File: src/rtl/alu_pkg.sv
// Shared constants for the ALU and its issue-side sequencer: widths, opcodes,
// instruction field positions and sequencer state encoding.
package alu_pkg;

    localparam int DATA_W   = 4;
    localparam int RF_DEPTH = 4;
    localparam int RA_W     = $clog2(RF_DEPTH);
    localparam int INSTR_W  = 13;

    localparam logic [2:0] OP_NOP  = 3'b000;
    localparam logic [2:0] OP_ADD  = 3'b001;
    localparam logic [2:0] OP_SUB  = 3'b010;
    localparam logic [2:0] OP_AND  = 3'b011;
    localparam logic [2:0] OP_OR   = 3'b100;
    localparam logic [2:0] OP_NOT1 = 3'b101;
    localparam logic [2:0] OP_NOT2 = 3'b110;
    localparam logic [2:0] OP_LDI  = 3'b111;

    // Instruction word: [12:10] opcode, [9:8] rd, [7:6] rs1, [5:4] rs2, [3:0] imm
    localparam int OPC_LSB = 10;
    localparam int RD_LSB  = 8;
    localparam int RS1_LSB = 6;
    localparam int RS2_LSB = 4;
    localparam int IMM_LSB = 0;

    typedef enum logic [1:0] {
        ST_IDLE,
        ST_EXEC,
        ST_WB
    } state_t;

    function automatic logic [2:0] instr_opcode(input logic [INSTR_W-1:0] word);
        return word[OPC_LSB +: 3];
    endfunction

    function automatic logic [RA_W-1:0] instr_reg(input logic [INSTR_W-1:0] word, input int lsb);
        return word[lsb +: RA_W];
    endfunction

endpackage

File: src/rtl/alu_regfile.sv
// Small register file: two asynchronous read ports, one synchronous write
// port, synchronous clear of every entry on reset.
module alu_regfile
    import alu_pkg::*;
(
    input  logic              clk,
    input  logic              rst,
    input  logic [RA_W-1:0]   rd_addr_a,
    input  logic [RA_W-1:0]   rd_addr_b,
    output logic [DATA_W-1:0] rd_data_a,
    output logic [DATA_W-1:0] rd_data_b,
    input  logic              wr_en,
    input  logic [RA_W-1:0]   wr_addr,
    input  logic [DATA_W-1:0] wr_data
);

    logic [DATA_W-1:0] mem [RF_DEPTH];

    always_ff @(posedge clk) begin
        if (rst) begin
            for (int i = 0; i < RF_DEPTH; i++) begin
                mem[i] <= '0;
            end
        end else if (wr_en) begin
            mem[wr_addr] <= wr_data;
        end
    end

    // Reads see the pre-write value, so rd may alias rs1/rs2.
    assign rd_data_a = mem[rd_addr_a];
    assign rd_data_b = mem[rd_addr_b];

endmodule

File: src/rtl/alu_sequencer.sv
// Issue-side controller for the external 4-bit ALU: accepts one instruction,
// executes it for one cycle, writes the result back and holds it for hand-off.
module alu_sequencer
    import alu_pkg::*;
(
    input  logic               clk,
    input  logic               rst,
    input  logic               instr_valid,
    output logic               instr_ready,
    input  logic [INSTR_W-1:0] instr,
    output logic [2:0]         alu_opcode,
    output logic [DATA_W-1:0]  alu_op1,
    output logic [DATA_W-1:0]  alu_op2,
    input  logic [DATA_W-1:0]  alu_result,
    output logic               res_valid,
    input  logic               res_ready,
    output logic [DATA_W-1:0]  res_data,
    output logic [RA_W-1:0]    res_rd
);

    state_t             state;
    state_t             next_state;
    logic [INSTR_W-1:0] instr_q;
    logic [DATA_W-1:0]  rf_a;
    logic [DATA_W-1:0]  rf_b;
    logic [DATA_W-1:0]  wb_value;
    logic               wb_en;

    wire [2:0]      opcode = instr_opcode(instr_q);
    wire [RA_W-1:0] rd     = instr_reg(instr_q, RD_LSB);
    wire [RA_W-1:0] rs1    = instr_reg(instr_q, RS1_LSB);
    wire [RA_W-1:0] rs2    = instr_reg(instr_q, RS2_LSB);

    alu_regfile u_regfile (
        .clk       (clk),
        .rst       (rst),
        .rd_addr_a (rs1),
        .rd_addr_b (rs2),
        .rd_data_a (rf_a),
        .rd_data_b (rf_b),
        .wr_en     (wb_en),
        .wr_addr   (rd),
        .wr_data   (wb_value)
    );

    always_ff @(posedge clk) begin
        if (rst) begin
            state    <= ST_IDLE;
            instr_q  <= '0;
            res_data <= '0;
            res_rd   <= '0;
        end else begin
            state <= next_state;
            if (state == ST_IDLE && instr_valid) begin
                instr_q <= instr;
            end
            if (state == ST_EXEC) begin
                res_data <= wb_value;
                res_rd   <= rd;
            end
        end
    end

    always_comb begin
        next_state  = state;
        instr_ready = 1'b0;
        res_valid   = 1'b0;
        alu_opcode  = OP_NOP;
        alu_op1     = '0;
        alu_op2     = '0;
        wb_en       = 1'b0;
        wb_value    = '0;

        case (opcode)
            OP_NOP:  wb_value = '0;
            OP_LDI:  wb_value = instr_q[IMM_LSB +: DATA_W];
            default: wb_value = alu_result;
        endcase

        case (state)
            ST_IDLE: begin
                instr_ready = !rst;
                if (instr_valid) begin
                    next_state = ST_EXEC;
                end
            end
            ST_EXEC: begin
                alu_opcode = opcode;
                alu_op1    = rf_a;
                alu_op2    = rf_b;
                wb_en      = (opcode != OP_NOP);
                next_state = ST_WB;
            end
            ST_WB: begin
                res_valid = 1'b1;
                if (res_ready) begin
                    next_state = ST_IDLE;
                end
            end
            default: next_state = ST_IDLE;
        endcase
    end

endmodule

File: config.mk
export PLATFORM = asap7
export DESIGN_NAME = alu_sequencer
export DESIGN_NICKNAME = d
export VERILOG_FILES = /design/src/rtl/alu_pkg.sv /design/src/rtl/alu_regfile.sv /design/src/rtl/alu_sequencer.sv
export SDC_FILE = /design/constraint.sdc
export NUM_CORES = 1
export LEC_CHECK = 0
export CAP_MARGIN = 20
export CORE_MARGIN = 0.5
export CORE_UTILIZATION = 55
export CORNER = BC
export CTS_BUF_LIST = BUFx8_ASAP7_75t_R
export DETAILED_ROUTE_END_ITERATION = 12
export DONT_BUFFER_PORTS = 1
export PLACE_DENSITY_LB_ADDON = 0.25
export SYNTH_ARGS = -nofsm -noshare
export SYNTH_HDL_FRONTEND = slang
export SYNTH_SLANG_ARGS = --single-unit
File: constraint.sdc
# times in ps, capacitances in fF
create_clock -name clk -period 190 [get_ports clk]
set_input_delay 19 -clock clk [delete_from_list [all_inputs] [get_ports clk]]
set_output_delay 19 -clock clk [all_outputs]
set_load 2 [all_outputs]
# ---- After elaboration in Yosys (flattened, before gate mapping)
# Memories as Yosys holds them, arrays and structs flattened. A register that Yosys moved wholly into a read port is not among the register bits.
# Index checks and enable logic that the tools add are counted.
dict set report totals {
  register_bits 21
  ramBits 16
  output_inout_bits 19
  word_cells 39
  n_memories 1
}
dict set report classes {
  eq_ne 5
  muxes 22
  n_reduce_logical 7
}
# memory words word_bits read_ports rd_ports_with_merged_regs wr line_no
set mem_list {}
lappend mem_list {u_regfile.mem 4 4 2 2 4 alu_regfile.sv:17} ;# logic [DATA_W-1:0] mem [RF_DEPTH];
# cell n
set op_table {}
lappend op_table {{$mux 2} 7}
lappend op_table {{$mux 4} 3}
lappend op_table {{$mux 1} 9}
lappend op_table {{$pmux 4 s2} 1}
lappend op_table {{$pmux 2 s3} 1}
lappend op_table {{$ne 2x2->1 const B} 2}
lappend op_table {{$reduce_or 4->1} 1}
lappend op_table {{$eq 3x3->1 const B} 1}
lappend op_table {{$logic_not 3->1} 1}
lappend op_table {{$mux 3} 1}
lappend op_table {{$reduce_bool 3->1} 1}
lappend op_table {{$eq 2x1->1 const B} 1}
lappend op_table {{$eq 2x2->1 const B} 1}
lappend op_table {{$logic_not 2->1} 1}
lappend op_table {{$reduce_and 2->1} 1}
lappend op_table {{$logic_and 1x1->1} 1}
lappend op_table {{$logic_not 1->1} 1}

# ---- Longest topological paths before layout
# Gate-level depths: netlist of the first run.
dict set report logic_depth {
  word_depth 7
  ltp_mapped 6
  depth_no_buf 4
}

# ---- Hierarchy
# A second synthesis of the first run with hierarchy kept.
dict set report hier_totals {
  hier_cells 264
  hier_area_um2 31.697
}
# mod instances cells_per_inst area_per_inst_um2 seq_area_each_um2
set modules_own_cells {}
lappend modules_own_cells {alu_regfile 1 136 15.921 4.666}
lappend modules_own_cells {alu_sequencer 1 128 15.776 6.124}

# ---- Least setup slack after synthesis of the first run
# Ideal clock, no wire load.
dict set report synth_path {
  path_type {register to register}
  startpoint {reg state[0]}
  endpoint {reg (tool-made name)}
  t_arrival_ps 165.6
  t_required_ps 174.6
  setup_slack_ps 9.0
  stages_incl_launch_ff 7
  n_path_buf 2
  cell_sequence {DFFHQNx1 > INVx1 > OR3x1 > BUFx3 > BUFx3 > NAND2x1 > OA211x2}
}
# element line_no
set synth_lines {}
lappend synth_lines {{start: declaration} alu_sequencer.sv:21} ;# state_t state;
lappend synth_lines {{start signal: assignment} alu_sequencer.sv:53} ;# state <= next_state;

# ---- Final worst setup path of the first run
dict set report layout_path {
  startpoint {reg state[0]}
  endpoint {out alu_op1[1]}
}
dict set report layout_between {
  elab_chain_cells 2
}
# element line_no
set layout_rtl {}
lappend layout_rtl {{$eq 2x1->1} alu_sequencer.sv:80} ;# case (state)
lappend layout_rtl {{$mux 4} alu_sequencer.sv:80}
lappend layout_rtl {{end: declaration} alu_sequencer.sv:12} ;# output logic [DATA_W-1:0] alu_op1,
# No other way between the ends.

==> out/results.tsv, run 1 <==
stage	metric	value	unit
setup_path	cp.arrival	162	ps
power_and_ir_drop	power.clock.fraction	33.8	%
placed_design	dpl.hpwl	384	um
cts	clkLatencyLatePin	36	ps
cts	cts_tree	built	
setup_path	critical_path.endpoint_type	primary output	
grt	overflow	0	
placed_design	place_ws	14.6	ps
power_and_ir_drop	p_sw_share	26.5	%
synth	async_flop_share	0	%
timing	hold_viol_final	0	
setup_path	crit_required	171	ps
min_path	min_path_type	in2reg	
setup_path	critPathMaxFanout	15	
power_and_ir_drop	combPwrFrac	17.9	%
final_layout	fin_nets	266	
routing	drt_iter0_drc	55	
timing	setup_ws	9.08	ps
placed_design	gp_congestion	0.530	
timing	fin_setup_tns	0	ps
synth	syn_avg_cell_area	0.130	sq um
power_and_ir_drop	power_switching	0.000201	W
timing	setup-violations-final	0	
routing	antenna_left	0	
routing	wl_m2	202	um
grt	grt_pass1_wl	853	um
routing	drt_first_pass_iters	5	
synth	synth.largest_area_cell	DFFHQNx1	
timing	relSlewSlack	77.2	%
final_layout	drive_above_1_share	36.6	%
cts	numCtsBuffers	5	
floorplan	ioPinCount	40	
synth	yosys-top-cells-count	DFFHQNx1 (41), NAND2x1 (39), OA211x2 (31)	
job	maxCapViolations	0	
floorplan	initial_core_util	56.5	%
timing	fmax	5530	MHz
cts	clock_path_buffers	2	
power_and_ir_drop	p_leak	20.4	nW
cts	clk_pin_slew	12	ps
floorplan	dieHeight	8.44	um
cts	cts_setup_buffers	0	
outcome	outcome	completed	
timing	final.setup_skew	1.65	ps
floorplan	dieWidth	8.44	um
timing	whs	1.34	ps
timing	period_minus_slack	181	ps
synth	yosysSeqAreaShare	39.3	%
grt	grt_max_degree	19	
timing	post-route-period-util	95.2	%
routing	via_count	2059	
final_layout	area_growth	9.38	%
synth	postSynthNetCount	255	
timing	rsz0062_at_grt	false	
synth	netlist_area	30.5	sq um
grt	grt_usage	9.81	%
power_and_ir_drop	p_int	0.000558	W
routing	dr_wl_m3	254	um
cts	htreeDepth	2	
final_layout	post-route-util	61.8	%
routing	wl_per_cell	1.72	um
synth	ys_ff_latch	41	
placed_design	io_buffer_count	0	
synth	synthCells	234	
synth	yosys_warnings	1	
routing	drc	0	
power_and_ir_drop	seqPwrFrac	48.3	%
final_layout	antenna_cells	0	
setup_path	startpoint_type	flip-flop	
floorplan	dieArea	71.3	sq um
floorplan	fp.coreArea	53.9	sq um
timing	worst_slew_pin_slew	72.9	ps
setup_path	worst-setup-path-type	reg2out	
cts	root_buffer	BUFx8	
synth	synth_top_cell_area_share	39.3	%
synth	yosys.cell_count.top_type	DFFHQNx1	
power_and_ir_drop	power_per_cell_area	22800	nW/um^2
synth	synthFlopType	DFFHQNx1	
synth	ys_top_cells_by_area	DFFHQNx1 (39%), OA211x2 (12%), NAND2x1 (11%)	
synth	ys_types	27	
power_and_ir_drop	ir_drop	4.81	mV
floorplan	num_rows	27	
cts	cts_sinks	41	
timing	slew_violations	0	
routing	wirelength	515	um
routing	routed_via_density	6.86	
routing	routed-wl-m4	45	um
grt	grt_pass1_vias	1880	
per-layer routing:
metal / part of all wire (%) / vias up / global-route usage [%]
M4: 8.7 / 20 / 3.79
M5: 2.7 / 0 / 2.83
M7: 0 / - / 0
M2: 39 / 1099 / 22.5
M6: 0 / 0 / 0
M3: 49 / 111 / 18.8
M1: - / 829 / -
critical path: stages (launching register included):
cell and delay, ps:
DFFHQNx1 54, INVx2 20, AND2x4 25, OA21x2 22
path summary, 6_finish.rpt:
kind | start | to | slack [ps] | cells past startpoint
setup / recovery | state[0]$_SDFFE_PP0P_ | alu_op1[1] | 9 | 3
hold / removal | res_ready | state[1]$_SDFFE_PP0P_ | 1 | 3
hold reg to reg | u_regfile.mem[3][3]$_DFFE_PP_ | u_regfile.mem[3][3]$_DFFE_PP_ | 36 | 1
setup reg to reg | state[0]$_SDFFE_PP0P_ | instr_q[0]$_SDFFE_PP0P_ | 23 | 5
what timing repair did:
action | 4_1_cts | 5_1_grt
pin swaps | 0 | 0
hold buffers | 16 | 0
endpoints found under the hold margin | 35 | 0
setup endpoints to repair | 8 | 8
gates resized for setup | 1 | 1
sequential cells by signal, summed over array words and instances (netlist names), named ones only:
register and count:
res_rd 2, state 2, u_regfile.mem 16, res_data 4
instr_q 13
placed cells by master (no fill, tap or decap):
cell type   n
NOR2x1      7
BUFx2      16
AND3x1      6
AOI21x1     9
BUFx8       6
BUFx3       8
OR4x1       1
OA21x2     12
OAI22x1     8
OR3x1       8
OA211x2    31
INVx1      25
OA22x2      4
NAND2x1    39
AND2x2      1
OAI21x1     4
OR2x2       4
OR5x1       2
INVx2       1
AO221x1     4
DFFHQNx1   41
INVx3       1
AND3x2      1
OR2x4       1
AND5x1      1
INVx4       1
OR3x2       2
AND2x4      1
NAND3x1     1
power by group through the flow:
stage               Combinational, W  Clock (W)  Sequential (W)
floorplan                   0.000129          0        0.000373
global placement            0.000125          0        0.000377
detailed placement          0.000126          0        0.000377
CTS                         0.000136   0.000258        0.000367
global route                0.000143   0.000267        0.000368
finish                      0.000136   0.000257        0.000367
layout make-up:
class | instances | area (sq um)
flip-flops and latches | 41 | 12.0
inverters | 26 | 1.20
repair buffers | 24 | 1.87
clock buffers | 6 | 1.05
multi-input cells | 147 | 15.6
fillers | 280 | 20.6
clock inverters | 2 | 0.117
well taps | 54 | 1.57
stage by stage:
stage          cell area, sq um  std cells  power (W)
5_1_grt                    33.3        300   0.000778
6_report                   33.3        300   0.000760
3_3_place_gp               30.9        276   0.000501
2_1_floorplan              30.5        234   0.000502
4_1_cts                    33.3        300   0.000761
3_5_place_dp               30.9        276   0.000502
logic make-up after synthesis:
group	count (synthesis)	share of synthesized area, %
AOI/OAI and AO/OA	72	28.5
buffers and inverters	46	9.86
DFF	41	39.3
and+or+nand+nor	75	22.4
(Power assumes the default switching activity.)
==> inputs of run 2 (changes only) <==
--- a/config.mk
+++ b/config.mk
@@ -7,7 +7,7 @@
 export LEC_CHECK = 0
 export CAP_MARGIN = 20
 export CORE_MARGIN = 0.5
-export CORE_UTILIZATION = 55
+export CORE_UTILIZATION = 50
 export CORNER = BC
 export CTS_BUF_LIST = BUFx8_ASAP7_75t_R
 export DETAILED_ROUTE_END_ITERATION = 12
==> run 2 against run 1 <==
Effect of this change: clock-buffer cell count is the same; non-clock buffer count grew 2; wire length grew 2.5%; sequential power is essentially flat; total power grew 1.3%; global-route usage shrank 0.93 points; core utilization shrank 4.2 points; sequential share of layout area shrank 0.30 points; combinational power is essentially flat; worst setup slack gained 1.0 ps; largest cell class unchanged.
==> out/results.tsv, run 2 (synthesis gave the netlist of run 1 again) <==
stage	metric	value	unit
routing	antenna_left	0	
timing	setup-violations-final	0	
setup_path	r2r-start	instr_q[12]$_SDFFE_PP0P_	
power_and_ir_drop	ir_drop	5.74	mV
final_layout	largest_register_ffs	16	
routing	wl_per_cell	1.74	um
timing	hold_viol_final	0	
min_path	min_path_type	in2reg	
timing	fin_setup_tns	0	ps
timing	relSlewSlack	77.8	%
min_path	holdPathEnd	res_data[2]$_SDFFE_PP0P_	
grt	grt_max_degree	19	
final_layout	drive_above_1_share	37.1	%
floorplan	dieArea	77.5	sq um
job	maxCapViolations	0	
final_layout	area_growth	10.3	%
setup_path	timing.critical_path.cells	INVx1, AND2x4, OA21x2	
setup_path	r2r-end	u_regfile.mem[3][2]$_DFFE_PP_	
final_layout	reg_top3	u_regfile.mem x16, instr_q x13, res_data x4	
final_layout	fin_nets	268	
cts	clkLatencyLatePin	37	ps
timing	final.setup_skew	2.25	ps
outcome	outcome	completed	
timing	rsz0062_at_grt	false	
cts	clk_pin_slew	13	ps
setup_path	crit_required	171	ps
setup_path	r2r_slack	27	ps
floorplan	dieWidth	8.80	um
cts	cts_sinks	41	
setup_path	worst-setup-path-type	reg2out	
timing	slew_violations	0	
routing	drt_iter0_drc	54	
timing	fmax	5560	MHz
cts	clock_path_buffers	2	
setup_path	max_stage_delay	46	ps
grt	grt_usage	8.88	%
final_layout	antenna_cells	0	
cts	root_buffer	BUFx8	
timing	setup_ws	10.1	ps
min_path	hold_path_depth	2	
cts	htreeDepth	2	
power_and_ir_drop	power_per_cell_area	22900	nW/um^2
placed_design	dpl.hpwl	388	um
final_layout	multiInputGateArea	15.6	sq um
cts	cts_tree	built	
floorplan	fp.coreArea	58.4	sq um
floorplan	ioPinCount	40	
placed_design	io_buffer_count	0	
placed_design	place_ws	27.3	ps
setup_path	cp.arrival	161	ps
min_path	min_from	rst	
floorplan	initial_core_util	52.2	%
timing	worst_slew_pin_slew	71.1	ps
final_layout	regArea	12.0	sq um
cts	numCtsBuffers	5	
floorplan	num_rows	28	
grt	overflow	0	
setup_path	critical_path.endpoint_type	primary output	
routing	wirelength	528	um
final_layout	largest-register	u_regfile.mem	
routing	drt_first_pass_iters	3	
setup_path	slowest_stage	DFFHQNx1	
cts	cts_setup_buffers	0	
routing	drc	0	
final_layout	layout_commonest_cell	DFFHQNx1	
final_layout	nFillCells	311	
grt	grt_pass1_wl	874	um
floorplan	dieHeight	8.80	um
routing	routed_via_density	6.88	
setup_path	critPathMaxFanout	15	
timing	post-route-period-util	94.7	%
grt	grt_pass1_vias	1936	
setup_path	reg2reg_depth	5	
placed_design	gp_congestion	0.525	
timing	period_minus_slack	180	ps
final_layout	final_cell_mix	DFFHQNx1 (41), NAND2x1 (39), OA211x2 (31)	
power_and_ir_drop	p_leak	20.8	nW
routing	via_count	2093	
setup_path	startpoint_type	flip-flop	
run 2: worst max path at each step:
stage                              from                                 to  slack (ps)  depth (start not counted)
3_3_place_gp   instr_q[10]$_SDFFE_PP0P_  u_regfile.mem[2][0]$_SDFFCE_PN0P_          29                          5
6_report          state[0]$_SDFFE_PP0P_                         alu_op1[0]          10                          3
3_5_place_dp      state[0]$_SDFFE_PP0P_            instr_q[3]$_SDFFE_PP0P_          27                          5
4_1_cts           state[0]$_SDFFE_PP0P_                         alu_op1[1]          10                          3
2_1_floorplan     state[0]$_SDFFE_PP0P_                          flip-flop           9                          6
5_1_grt           state[0]$_SDFFE_PP0P_                         alu_op1[1]           3                          3
run 2: area by class of cell:
type,instances,area share [%]
sequential,41,35.6
clock buffer,6,3.13
tap,56,4.86
inverter,26,3.52
timing repair buffer,26,6.12
clock inverter,2,0.477
multi-input combinational,147,46.3
run 2: critical path, delay by kind of cell, from the launching register on:
kind                   cells  cell delay (ps)
DFF                        1               46
and+or+nand+nor            1               27
AOI/OAI and AO/OA          1               22
buffers and inverters      1               25
run 2: through the flow:
step	utilization [%]	std cells	hold slack (ps)	cell area, sq um	total power [W]
2_1_floorplan	-	234	26.8	30.5	0.000502
3_3_place_gp	53.5	281	14.9	31.2	0.000504
3_5_place_dp	53.5	281	15.2	31.2	0.000505
4_1_cts	57.5	304	0.197	33.6	0.000772
5_1_grt	57.5	304	0.537	33.6	0.000787
6_report	57.5	304	0.505	33.6	0.000769
run 2: where the power goes:
group / leakage [nW] / switching [W] / total [W] / internal (W)
clock: 1.03 / 0.000116 / 0.000265 / 0.000149
sequential: 6.68 / 0.0000148 / 0.000366 / 0.000351
combinational: 13.1 / 0.0000768 / 0.000139 / 0.0000617
total: 20.8 / 0.000208 / 0.000769 / 0.000561
run 2: timing repair:
item,in CTS,in global routing
gates resized for setup,1,0
setup endpoints to repair,8,0
hold buffers,15,0
endpoints found under the hold margin,35,0
run 2: layer usage:
metal	track usage, %	vias to the layer above	wire length [um]
M7	0	-	0
M6	0	0	0
M5	2.41	0	15
M4	3.49	20	51
M3	16.3	128	243
M2	21.2	1112	218
M1	-	833	-
==> inputs of run 3 (changes only) <==
==> constraint.sdc (replaced) <==
# times in ps, capacitances in fF
create_clock -name clk -period 190 [get_ports clk]
set_input_delay 0 -clock clk [delete_from_list [all_inputs] [get_ports clk]]
set_output_delay 0 -clock clk [all_outputs]
set_load 2 [all_outputs]
==> run 3 against run 2 <==
Effect of this change: critical path type unchanged; sequential power rose by 2%; combinational power rose by 8%; fmax rose by 1.7%.
==> out/results.tsv, run 3 (synthesis gave the netlist of run 1 again) <==
stage	metric	value	unit
setup_path	max_stage_delay	77	ps
timing	post-route-period-util	93.1	%
floorplan	num_rows	28	
final_layout	design_area	35.8	sq um
final_layout	layout_commonest_cell	BUFx2	
placed_design	gp_congestion	0.528	
cts	numCtsBuffers	5	
timing	final.setup_skew	2.42	ps
cts	clock_path_buffers	2	
placed_design	placed_area	31.1	sq um
placed_design	dpl.hpwl	389	um
routing	drt_first_pass_iters	2	
timing	fmax	5650	MHz
setup_path	crit_required	190	ps
setup_path	critPathMaxFanout	16	
setup_path	startpoint_type	flip-flop	
placed_design	place_ws	29.9	ps
floorplan	initial_core_util	52.2	%
power_and_ir_drop	power.clock.fraction	32.6	%
routing	antenna_left	0	
routing	dr_wl_m3	260	um
power_and_ir_drop	combPwrFrac	19.4	%
routing	via_count	2245	
grt	grt_usage	9.51	%
final_layout	largest_register_ffs	16	
cts	cts_tree	built	
final_layout	final_cell_mix	BUFx2 (49), DFFHQNx1 (41), NAND2x1 (39)	
timing	fin_setup_tns	0	ps
timing	slew_violations	0	
power_and_ir_drop	p_sw_share	28.5	%
cts	htreeDepth	2	
setup_path	path_delay_family	flip-flops	
routing	wirelength	559	um
floorplan	dieHeight	8.80	um
routing	wl_per_cell	1.66	um
timing	setup-violations-final	0	
power_and_ir_drop	seqPwrFrac	48.0	%
setup_path	worst-setup-path-type	reg2out	
setup_path	path_buf_inv	0	
outcome	outcome	completed	
timing	whs	1.18	ps
final_layout	largest-register	u_regfile.mem	
final_layout	fin_nets	300	
setup_path	timing.critical_path.cells	NAND2x1, OA211x2, OA21x2	
cts	clkLatencyLatePin	38	ps
floorplan	fp.coreArea	58.4	sq um
final_layout	nFillCells	298	
grt	grt_max_degree	22	
power_and_ir_drop	p_leak	22.0	nW
cts	cts-resized-gates	0	
routing	routed-wl-m4	50	um
final_layout	reg_top3	u_regfile.mem x16, instr_q x13, res_data x4	
floorplan	dieArea	77.5	sq um
placed_design	io_buffer_count	0	
setup_path	cp.arrival	177	ps
setup_path	slowest_stage	DFFHQNx1	
routing	drt_iter0_drc	33	
power_and_ir_drop	finalPower	0.000777	W
job	maxCapViolations	0	
routing	wl_m2	232	um
power_and_ir_drop	power_per_cell_area	21700	nW/um^2
setup_path	r2r_slack	24	ps
cts	clk_pin_slew	13	ps
timing	setup_ws	13.1	ps
routing	routed_via_density	6.68	
final_layout	drive_above_1_share	44.3	%
power_and_ir_drop	p_int	0.000556	W
timing	relSlewSlack	67.9	%
cts	root_buffer	BUFx8	
routing	drc	0	
grt	grt_pass1_wl	930	um
timing	worst_slew_pin_slew	103	ps
floorplan	ioPinCount	40	
timing	rsz0062_at_grt	false	
power_and_ir_drop	ir_drop	4.70	mV
setup_path	critical_path.endpoint_type	primary output	
power_and_ir_drop	power_switching	0.000221	W
cts	cts_sinks	41	
floorplan	dieWidth	8.80	um
final_layout	antenna_cells	0	
grt	overflow	0	
grt	grt_pass1_vias	2092	
min_path	min_path_type	in2reg	
timing	period_minus_slack	177	ps
final_layout	area_growth	17.4	%
timing	hold_viol_final	0	
run 3: changes by cell type in the layout (fill, tap and decap cells not counted):
cell / previous run / this run
AND2x2: 1 / 2
BUFx3: 11 / 9
AND2x4: 1 / 0
BUFx8: 6 / 5
INVx5: 0 / 1
BUFx2: 15 / 49
run 3: path summary, 6_finish.rpt:
kind	from	end	depth (start not counted)
max reg2reg	instr_q[12]$_SDFFE_PP0P_	u_regfile.mem[3][2]$_DFFE_PP_	5
min	alu_result[2]	u_regfile.mem[1][2]$_SDFFCE_PN0P_	3
min reg2reg	u_regfile.mem[3][2]$_DFFE_PP_	u_regfile.mem[3][2]$_DFFE_PP_	1
max	flip-flop	alu_op2[0]	3
run 3: metal layers:
layer  global-route usage (%)  part of all wire (%)
M3                       18.1                    47
M6                          0                     0
M7                          0                     0
M5                       2.75                   2.7
M4                       3.44                   8.9
M2                       22.0                    42
run 3: worst reg2reg max path, delay by kind of cell (launching register included):
family                 cells  stage delay [ps]
AO/OA/AOI/OAI              2               59
buffers and inverters      1               21
flip-flops                 1               40
AND/OR/NAND/NOR            2               33
run 3: layout make-up:
| class | count | area (sq um) | share of cell area, % |
|---|---|---|---|
| flip-flops and latches | 41 | 12.0 | 33.4 |
| clock buffers | 5 | 0.875 | 2.45 |
| well taps | 56 | 1.63 | 4.57 |
| repair buffers | 58 | 4.36 | 12.2 |
| inverters | 26 | 1.18 | 3.30 |
| clock inverters | 3 | 0.262 | 0.734 |
| multi-input cells | 147 | 15.5 | 43.3 |
run 3: through the flow:
stage	std cells	utilization, %
6_report	336	61.3
5_1_grt	336	61.3
4_1_cts	336	61.3
3_5_place_dp	279	53.2
3_3_place_gp	279	53.2
2_1_floorplan	234	-
run 3: power groups by stage:
stage / combinational (W) / sequential, W / clock [W]
floorplan: 0.000129 / 0.000373 / 0
global placement: 0.000121 / 0.000383 / 0
detailed placement: 0.000121 / 0.000383 / 0
CTS: 0.000150 / 0.000373 / 0.000255
global route: 0.000158 / 0.000374 / 0.000266
finish: 0.000150 / 0.000373 / 0.000254
run 3: timing repair:
action | in CTS | in global routing
hold buffers | 49 | 0
setup endpoints to repair | 0 | 0
setup buffers | 0 | 0
endpoints found under the hold margin | 39 | 0
